### config.mk
export PLATFORM = ihp-sg13g2
export DESIGN_NAME = hazard_unit
export DESIGN_NICKNAME = d
export VERILOG_FILES = /design/src/rtl/hazard_pkg.sv /design/src/rtl/hazard_mem_fsm.sv /design/src/rtl/hazard_unit.sv
export SDC_FILE = /design/constraint.sdc
export NUM_CORES = 1
export LEC_CHECK = 0
export BUFFER_PORTS_ARGS = -buffer_cell sg13g2_buf_2
export CAP_MARGIN = 20
export CELL_PAD_IN_SITES_DETAIL_PLACEMENT = 1
export CELL_PAD_IN_SITES_GLOBAL_PLACEMENT = 1
export CORE_MARGIN = 22
export CORE_UTILIZATION = 34
export DETAILED_ROUTE_END_ITERATION = 8
export PLACE_DENSITY_LB_ADDON = 0.2
export SLEW_MARGIN = 15
export SYNTH_ARGS = -nofsm -noshare
export SYNTH_HDL_FRONTEND = slang
export SYNTH_SLANG_ARGS = --single-unit
export TNS_END_PERCENT = 1
### constraint.sdc
create_clock -name clk_i -period 1.8 [get_ports clk_i]
set_input_delay 0.18 -clock clk_i [delete_from_list [all_inputs] [get_ports clk_i]]
set_output_delay 0.18 -clock clk_i [all_outputs]
set_load 0.01 [all_outputs]
### src/rtl/hazard_pkg.sv
// Shared types and constants for the pipeline hazard unit: forward selects,
// memory-wait FSM states and the bundle of stall/flush controls.
package hazard_pkg;

  typedef enum logic [1:0] {
    FWD_REG = 2'b00,
    FWD_W   = 2'b01,
    FWD_M   = 2'b10
  } fwd_sel_e;

  typedef enum logic {
    IDLE = 1'b0,
    WAIT = 1'b1
  } mem_state_e;

  localparam logic [1:0] RESULT_SRC_LOAD = 2'b01;

  typedef struct packed {
    logic stall_f;
    logic stall_d;
    logic stall_e;
    logic stall_m;
    logic flush_d;
    logic flush_e;
    logic flush_w;
  } hazard_ctrl_t;

endpackage

### src/rtl/hazard_mem_fsm.sv
// Data-memory wait tracker: freezes the pipe while a load/store in M is unacknowledged,
// with a bounded wait (MEM_TIMEOUT stalled cycles) and a sticky timeout error flag.
module hazard_mem_fsm
  import hazard_pkg::*;
#(
  parameter int unsigned MEM_TIMEOUT = 16
) (
  input  logic clk_i,
  input  logic rst_i,
  input  logic mem_req_i,
  input  logic mem_ack_i,
  output logic mem_stall_o,
  output logic mem_err_o
);

  localparam int unsigned CNT_W = $clog2(MEM_TIMEOUT + 1);

  mem_state_e       state_q, state_d;
  logic [CNT_W-1:0] cnt_q, cnt_d;
  logic             err_q, err_d;

  always_ff @(posedge clk_i) begin
    if (rst_i) begin
      state_q <= IDLE;
      cnt_q   <= '0;
      err_q   <= 1'b0;
    end else begin
      state_q <= state_d;
      cnt_q   <= cnt_d;
      err_q   <= err_d;
    end
  end

  // cnt_q holds the number of stalled cycles already spent on the current access
  always_comb begin
    state_d     = state_q;
    cnt_d       = cnt_q;
    err_d       = err_q;
    mem_stall_o = 1'b0;
    case (state_q)
      IDLE: begin
        cnt_d = '0;
        if (mem_req_i && !mem_ack_i) begin
          mem_stall_o = 1'b1;
          state_d     = WAIT;
          cnt_d       = CNT_W'(1);
        end
      end
      WAIT: begin
        if (!mem_req_i || mem_ack_i) begin
          state_d = IDLE;
          cnt_d   = '0;
        end else if (cnt_q == CNT_W'(MEM_TIMEOUT)) begin
          err_d   = 1'b1;
          state_d = IDLE;
          cnt_d   = '0;
        end else begin
          mem_stall_o = 1'b1;
          cnt_d       = cnt_q + CNT_W'(1);
        end
      end
      default: begin
        state_d = IDLE;
        cnt_d   = '0;
      end
    endcase
  end

  assign mem_err_o = err_q;

endmodule

### src/rtl/hazard_unit.sv
// Pipeline hazard unit: operand forwarding, load-use bubble, branch flush and
// data-memory wait stalls. Define HAZARD_PERF_CNT_EN to add stall/flush counters.
module hazard_unit
  import hazard_pkg::*;
#(
  parameter int unsigned REGISTER_ADDRESS_WIDTH = 5,
  parameter int unsigned MEM_TIMEOUT            = 16,
  parameter int unsigned COUNTER_WIDTH          = 32
) (
  input  logic                              clk_i,
  input  logic                              rst_i,
  input  logic [REGISTER_ADDRESS_WIDTH-1:0] Rs1D_i,
  input  logic [REGISTER_ADDRESS_WIDTH-1:0] Rs2D_i,
  input  logic [REGISTER_ADDRESS_WIDTH-1:0] Rs1E_i,
  input  logic [REGISTER_ADDRESS_WIDTH-1:0] Rs2E_i,
  input  logic [REGISTER_ADDRESS_WIDTH-1:0] RdE_i,
  input  logic [1:0]                        ResultSrcE_i,
  input  logic                              PCSrcE_i,
  input  logic [REGISTER_ADDRESS_WIDTH-1:0] RdM_i,
  input  logic                              RegWriteM_i,
  input  logic [REGISTER_ADDRESS_WIDTH-1:0] RdW_i,
  input  logic                              RegWriteW_i,
  input  logic                              MemReqM_i,
  input  logic                              MemAckM_i,
  output logic [1:0]                        ForwardAE_o,
  output logic [1:0]                        ForwardBE_o,
  output logic                              StallF_o,
  output logic                              StallD_o,
  output logic                              StallE_o,
  output logic                              StallM_o,
  output logic                              FlushD_o,
  output logic                              FlushE_o,
  output logic                              FlushW_o,
  output logic                              MemErr_o
`ifdef HAZARD_PERF_CNT_EN
  ,
  output logic [COUNTER_WIDTH-1:0]          StallCount_o,
  output logic [COUNTER_WIDTH-1:0]          FlushCount_o
`endif
);

  fwd_sel_e     fwd_a_c, fwd_b_c;
  logic         lw_stall_c;
  logic         mem_stall_c;
  hazard_ctrl_t ctrl_c;

  // M-stage result has priority over W-stage; x0 is never forwarded
  always_comb begin
    fwd_a_c = FWD_REG;
    fwd_b_c = FWD_REG;
    if (RegWriteM_i && (RdM_i != '0) && (RdM_i == Rs1E_i)) begin
      fwd_a_c = FWD_M;
    end else if (RegWriteW_i && (RdW_i != '0) && (RdW_i == Rs1E_i)) begin
      fwd_a_c = FWD_W;
    end
    if (RegWriteM_i && (RdM_i != '0) && (RdM_i == Rs2E_i)) begin
      fwd_b_c = FWD_M;
    end else if (RegWriteW_i && (RdW_i != '0) && (RdW_i == Rs2E_i)) begin
      fwd_b_c = FWD_W;
    end
  end

  assign ForwardAE_o = fwd_a_c;
  assign ForwardBE_o = fwd_b_c;

  assign lw_stall_c = (ResultSrcE_i == RESULT_SRC_LOAD) && (RdE_i != '0) &&
                      ((RdE_i == Rs1D_i) || (RdE_i == Rs2D_i));

  hazard_mem_fsm #(
    .MEM_TIMEOUT (MEM_TIMEOUT)
  ) u_mem_fsm (
    .clk_i       (clk_i),
    .rst_i       (rst_i),
    .mem_req_i   (MemReqM_i),
    .mem_ack_i   (MemAckM_i),
    .mem_stall_o (mem_stall_c),
    .mem_err_o   (MemErr_o)
  );

  // A frozen pipe defers branch and load-use actions; a taken branch beats load-use
  always_comb begin
    ctrl_c = '0;
    if (mem_stall_c) begin
      ctrl_c.stall_f = 1'b1;
      ctrl_c.stall_d = 1'b1;
      ctrl_c.stall_e = 1'b1;
      ctrl_c.stall_m = 1'b1;
      ctrl_c.flush_w = 1'b1;
    end else if (PCSrcE_i) begin
      ctrl_c.flush_d = 1'b1;
      ctrl_c.flush_e = 1'b1;
    end else if (lw_stall_c) begin
      ctrl_c.stall_f = 1'b1;
      ctrl_c.stall_d = 1'b1;
      ctrl_c.flush_e = 1'b1;
    end
  end

  assign StallF_o = ctrl_c.stall_f;
  assign StallD_o = ctrl_c.stall_d;
  assign StallE_o = ctrl_c.stall_e;
  assign StallM_o = ctrl_c.stall_m;
  assign FlushD_o = ctrl_c.flush_d;
  assign FlushE_o = ctrl_c.flush_e;
  assign FlushW_o = ctrl_c.flush_w;

`ifdef HAZARD_PERF_CNT_EN
  logic [COUNTER_WIDTH-1:0] stall_cnt_q, flush_cnt_q;

  // Free-running event counters; wrap naturally at all-ones
  always_ff @(posedge clk_i) begin
    if (rst_i) begin
      stall_cnt_q <= '0;
      flush_cnt_q <= '0;
    end else begin
      if (ctrl_c.stall_f) stall_cnt_q <= stall_cnt_q + COUNTER_WIDTH'(1);
      if (ctrl_c.flush_d) flush_cnt_q <= flush_cnt_q + COUNTER_WIDTH'(1);
    end
  end

  assign StallCount_o = stall_cnt_q;
  assign FlushCount_o = flush_cnt_q;
`endif

endmodule

# Yosys cells after proc, flatten, opt, wreduce, memory -nomap -nowiden

Cells that the tools add are included.

Output and inout port bits: 12
Word-level logic and storage cells: 52
Input port bits: 44
Bits in registers: 7

Reduce and logical (&&, ||, !) cells: 17
Bitwise gates (word level): 2
Eq/ne operators: 8
Add/sub/neg operators: 1
Muxes and demuxes: 21

Operators by type and width:

| operator            | number |
|---|---|
| $eq 5x5->1          | 6 |
| $reduce_bool 5->1   | 3 |
| $mux 2              | 7 |
| $mux 1              | 10 |
| $mux 5              | 2 |
| $pmux 5 s2          | 1 |
| $logic_and 1x1->1   | 9 |
| $add 5x1->5 const B | 1 |
| $eq 5x5->1 const B  | 1 |
| $reduce_and 3->1    | 1 |
| $eq 2x1->1 const B  | 1 |
| $logic_not 1->1     | 2 |
| $logic_or 1x1->1    | 2 |
| $not 1->1           | 2 |
| $pmux 1 s2          | 1 |

# Logic depth before layout (Yosys ltp)

Word-level depth: 6
Mapped depth: 5
Depth with buffers taken out: 4

# By module

A second synthesis with hierarchy kept.

Cells, all modules: 97
Area, all modules: 1375.3 µm²

Modules (own cells, without submodules):

| module         | cells an instance | area an instance (µm²) | instances |
|---|---|---|---|
| hazard_unit    | 60                | 729.4                  | 1 |
| hazard_mem_fsm | 37                | 645.9                  | 1 |

# Worst setup path after synthesis

No wires, ideal clock.

Path type: input to output
Start: input RdM_i[2]
End: output ForwardAE_o[0]
Stages on the path: 4
Path slack: 0.807 ns
Arrival time: 0.813 ns
Data required time: 1.620 ns
Path through: or4_1 o21ai_1 nor4_1 nor4_1

Cells in the longest elaborated chain, start to end: 4
Elaborated cells on any way between the ends: 5
Those cells by class: eq/ne (1); mux (1); reduce/logical (3)

Ends and longest elaborated chain:

| item                | RTL line          | text |
|---|---|---|
| start, declared     | hazard_unit.sv:19 | `input logic [REGISTER_ADDRESS_WIDTH-1:0] RdM_i,` |
| $reduce_bool 5->1   | hazard_unit.sv:51 | `if (RegWriteM_i && (RdM_i != '0) && (RdM_i == Rs1E_i)) begin` |
| $logic_and 1x1->1   | hazard_unit.sv:51 |  |
| $logic_and 1x1->1 * | hazard_unit.sv:51 |  |
| $mux 2 *            | hazard_unit.sv:51 |  |
| end, declared       | hazard_unit.sv:25 | `output logic [1:0] ForwardAE_o,` |

Every way passes the cells marked *; elsewhere a longest branch is shown, timed or not.

# Worst setup path in the final report

Start: register u_mem_fsm.cnt_q[0]
End: output StallD_o

Cells in the longest elaborated chain, start to end: 5

Ends and longest elaborated chain:

| item                   | RTL line             | text |
|---|---|---|
| start, declared        | hazard_mem_fsm.sv:19 | `logic [CNT_W-1:0] cnt_q, cnt_d;` |
| start signal, assigned | hazard_mem_fsm.sv:29 | `cnt_q <= cnt_d;` |
| $eq 5x5->1             | hazard_mem_fsm.sv:53 | `end else if (cnt_q == CNT_W'(MEM_TIMEOUT)) begin` |
| $mux 1                 | hazard_mem_fsm.sv:53 |  |
| $mux 1                 | hazard_mem_fsm.sv:50 | `if (!mem_req_i \|\| mem_ack_i) begin` |
| $pmux 1 s2             | hazard_mem_fsm.sv:40 | `case (state_q)` |
| $mux 2                 | hazard_unit.sv:83    | `if (mem_stall_c) begin` |
| end, declared          | hazard_unit.sv:28    | `output logic StallD_o,` |

Every way passes these cells.

==> summary.md <==
| Metric | Value |
|---|---|
| Run status | `complete, no violations` |
| Vertical die dimension | `106.9 um` |
| Die Footprint | `11430 um2` |
| Wire length reported by the detailed router | `4247 um` |
| Crit end category | `output pin` |
| Number of H-tree levels | `1` |
| Areal power density over the cells | `205.8 nW/um2` |
| RSZ-0062 raised after global routing | `no` |
| Antenna Diode Count | `0` |
| Final Instance Count excl. Fillers | `158` |
| Share of cells above drive strength 1 | `37.34%` |
| Number of well taps | `0` |
| Standard-cell rows | `16` |
| Weighted congestion at the end of routability-driven global placement | `0.5882` |
| Detail Route Antenna Nets | `0` |
| Mapped Cells | `96` |
| Biggest fanout along the worst timing path | `6` |
| Max-cap violations | `0` |
| Overall via count from detail_route | `838` |
| Xor and xnor fraction of the mapped netlist area | `36.66%` |
| Core region area | `3774 um2` |
| Area fraction in and, or, nand and nor cells after synthesis | `25.88%` |
| Count of pins on the block boundary | `56` |
| Layout-stage area growth over the synthesis result | `41.11%` |
| Number of clock sinks | `7` |
| Global Route Usage Sum | `5.352%` |
| Clock latency on the worst-skew pair | `150 ps` |
| Largest family of logic cells by synthesized area | `XOR/XNOR gates` |
| IO buf count | `55` |
| Wire length per cell | `26.88 um` |
| Post-CTS Setup Bufs | `0` |
| Min-delay worst type | `in2reg` |
| Vias in the first global route | `963` |
| Post-Route Skew | `2.033 ps` |
| Proportion of synthesized chip area in sequential cells | `25.47%` |
| Residual DRC count | `0` |
| Effective utilization at floorplan | `35.67%` |
| Overall overflow remaining after global route | `0` |
| Total half-perimeter wirelength after legalization and detailed placement | `3873 um` |
| Min cycle time layout | `1262 ps` |
| Slew at the pin closest to its max-slew limit | `245.8 ps` |
| Metal4 layer wire length in the routed design | `17 um` |
| Placed insts | `154` |
| Multiplexer area fraction after synthesis | `0%` |
| Clock Tree Buf Depth | `2` |
| Post-CTS Hold Buffers | `0` |
| Number of design-rule violations left by the first detailed-router iteration | `29` |
| Number of warning messages in the yosys log | `1` |
| Final setup margin | `538.0 ps` |
| Initial antenna violation count | `0` |
| Total standard cell area after synthesis | `1346 um2` |
| Quantity of gates resized following cts | `0` |
| Via-to-Cell Ratio | `5.304` |
| Critical path class | `reg2out` |
| Compound-gate portion of the synthesized area | `7.814%` |
| Detailed-routing iteration count for the pre-antenna-repair pass | `4` |
| Number of max-fanout violations in the final report | `0` |
| Clock buffer count from CTS | `3` |
| Worst supply voltage drop on vdd | `1.140 mV` |
| Data arrival at the endpoint of the critical path | `1080 ps` |
| Final Util | `50.34%` |
| Place WS | `588.0 ps` |
| Largest net degree at the start of global routing | `7` |
| Max-slew violation total from the final report | `0` |
| Type of origin of the critical path | `flip-flop` |
| CTS root buf | `sg13g2_buf_2` |
| TritonCTS clock tree | `done` |
| Portion of the clock cycle consumed by the worst path in the final layout | `70.11%` |
| Number of distinct standard cells referenced by the synthesized netlist | `22` |
| Tightest slew margin relative to the limit | `90.20%` |
| Clock slew at reported path FFs | `50 ps` |
| Highest attainable clock frequency | `0.7924 GHz` |
| Horizontal extent of the die | `106.9 um` |
| Average instance area after synthesis | `14.02 um2` |
| Final setup violation count | `0` |
| Amount of wire on Metal3 after detailed routing | `1938 um` |
| Hold Violations, Final | `0` |
| Final nets | `203` |
| Metal2 Routed Length | `2292 um` |
| Leakage power summed over all cells | `107.8 nW` |
| Critical path required time | `1620 ps` |
| Number of register bits inferred by synthesis | `7` |
| Final total negative setup slack | `0 ps` |
| First-pass GRT wire length | `6458 um` |
| Post-route worst hold slack | `159.9 ps` |
==> per-layer routing <==
metal	global-route usage, %	share of wire [%]
Metal5	0	0
Metal4	0.08865	0.40
Metal3	8.616	46
Metal2	13.34	54
==> synth_stat cells <==
cell type / number / share of area, %
sg13g2_and2_1: 1 / 0.67
sg13g2_nand2_1: 1 / 0.54
sg13g2_inv_1: 5 / 2.0
sg13g2_dfrbpq_1: 7 / 25
sg13g2_or2_1: 2 / 1.3
sg13g2_nor3_1: 3 / 2.0
sg13g2_a21o_1: 1 / 0.94
sg13g2_nand3_1: 3 / 2.0
sg13g2_xor2_1: 27 / 29
sg13g2_a22oi_1: 1 / 0.81
sg13g2_or4_1: 4 / 4.3
sg13g2_nand2b_1: 4 / 2.7
sg13g2_buf_1: 3 / 1.6
sg13g2_xnor2_1: 7 / 7.5
sg13g2_tiehi: 1 / 0.54
sg13g2_nand3b_1: 1 / 0.94
sg13g2_a21oi_1: 2 / 1.3
sg13g2_o21ai_1: 7 / 4.7
sg13g2_nor4_1: 5 / 4.0
sg13g2_nor4_2: 1 / 1.6
sg13g2_nand4_1: 1 / 0.81
sg13g2_nor2_1: 9 / 4.9
==> metrics by stage <==
stage | area [um2] | power, mW
2_1_floorplan | 1390 | 0.2646
3_3_place_gp | 1867 | 0.3195
3_5_place_dp | 1867 | 0.3240
4_1_cts | 1900 | 0.3936
5_1_grt | 1900 | 0.4117
6_report | 1900 | 0.3910
==> kinds of logic after synthesis <==
| logic type | after synthesis |
|---|---|
| AND/OR/NAND/NOR | 35 |
| XOR/XNOR | 34 |
| AO/OA/AOI/OAI | 11 |
| buffers and inverters | 8 |
| flip-flops | 7 |
| other | 1 |
==> state kept, by name, indices dropped and copies added, names as in the netlist <==
| name | cells |
|---|---|
| u_mem_fsm.state_q | 1 |
| u_mem_fsm.cnt_q | 5 |
| u_mem_fsm.mem_err_o | 1 |
==> worst max-delay path, cell delays in order (launching register included) <==
cell and delay [ps]:
sg13g2_dfrbpq_1 240, sg13g2_nand2b_1 140, sg13g2_nor4_2 190, sg13g2_nand2b_1 160, sg13g2_o21ai_1 90, sg13g2_buf_2 110
==> where the power goes <==
| group | total (mW) | internal, mW | switching (mW) |
|---|---|---|---|
| clock | 0.0695 | 0.0345 | 0.0349 |
| sequential | 0.213 | 0.212 | 0.00139 |
| combinational | 0.109 | 0.0583 | 0.0502 |
==> placed cells by master, fill, tap and decap left out, types with 2 or more instances in the layout <==
| cell | count |
|---|---|
| sg13g2_xor2_1 | 27 |
| sg13g2_or4_1 | 4 |
| sg13g2_or2_1 | 2 |
| sg13g2_nor3_1 | 3 |
| sg13g2_nor4_1 | 5 |
| sg13g2_nor2_1 | 9 |
| sg13g2_inv_1 | 6 |
| sg13g2_a21oi_1 | 2 |
| sg13g2_tiehi | 7 |
| sg13g2_dfrbpq_1 | 7 |
| sg13g2_nand3_1 | 3 |
| sg13g2_o21ai_1 | 7 |
| sg13g2_xnor2_1 | 7 |
| sg13g2_buf_2 | 58 |
| sg13g2_nand2b_1 | 4 |
==> final cells by class <==
class | count | area [um2]
Clock buffer | 3 | 27.22
Clock inverter | 1 | 5.443
Fill cell | 294 | 1874
Inverter | 5 | 27.22
Multi-Input combinational cell | 80 | 947.1
Sequential cell | 7 | 342.9
Tie cell | 7 | 50.80
Timing Repair Buffer | 55 | 499.0
==> final timing paths <==
path / start / endpoint / slack [ps] / cells after the start
setup / recovery: u_mem_fsm.cnt_q[0] / StallD_o / 540 / 5
hold / removal: rst_i / u_mem_fsm.state_q / 160 / 2
setup reg to reg: u_mem_fsm.cnt_q[0] / u_mem_fsm.state_q / 920 / 4
hold reg to reg: u_mem_fsm.mem_err_o / u_mem_fsm.mem_err_o / 290 / 2
Note: power is estimated with default switching activity, not from simulation.
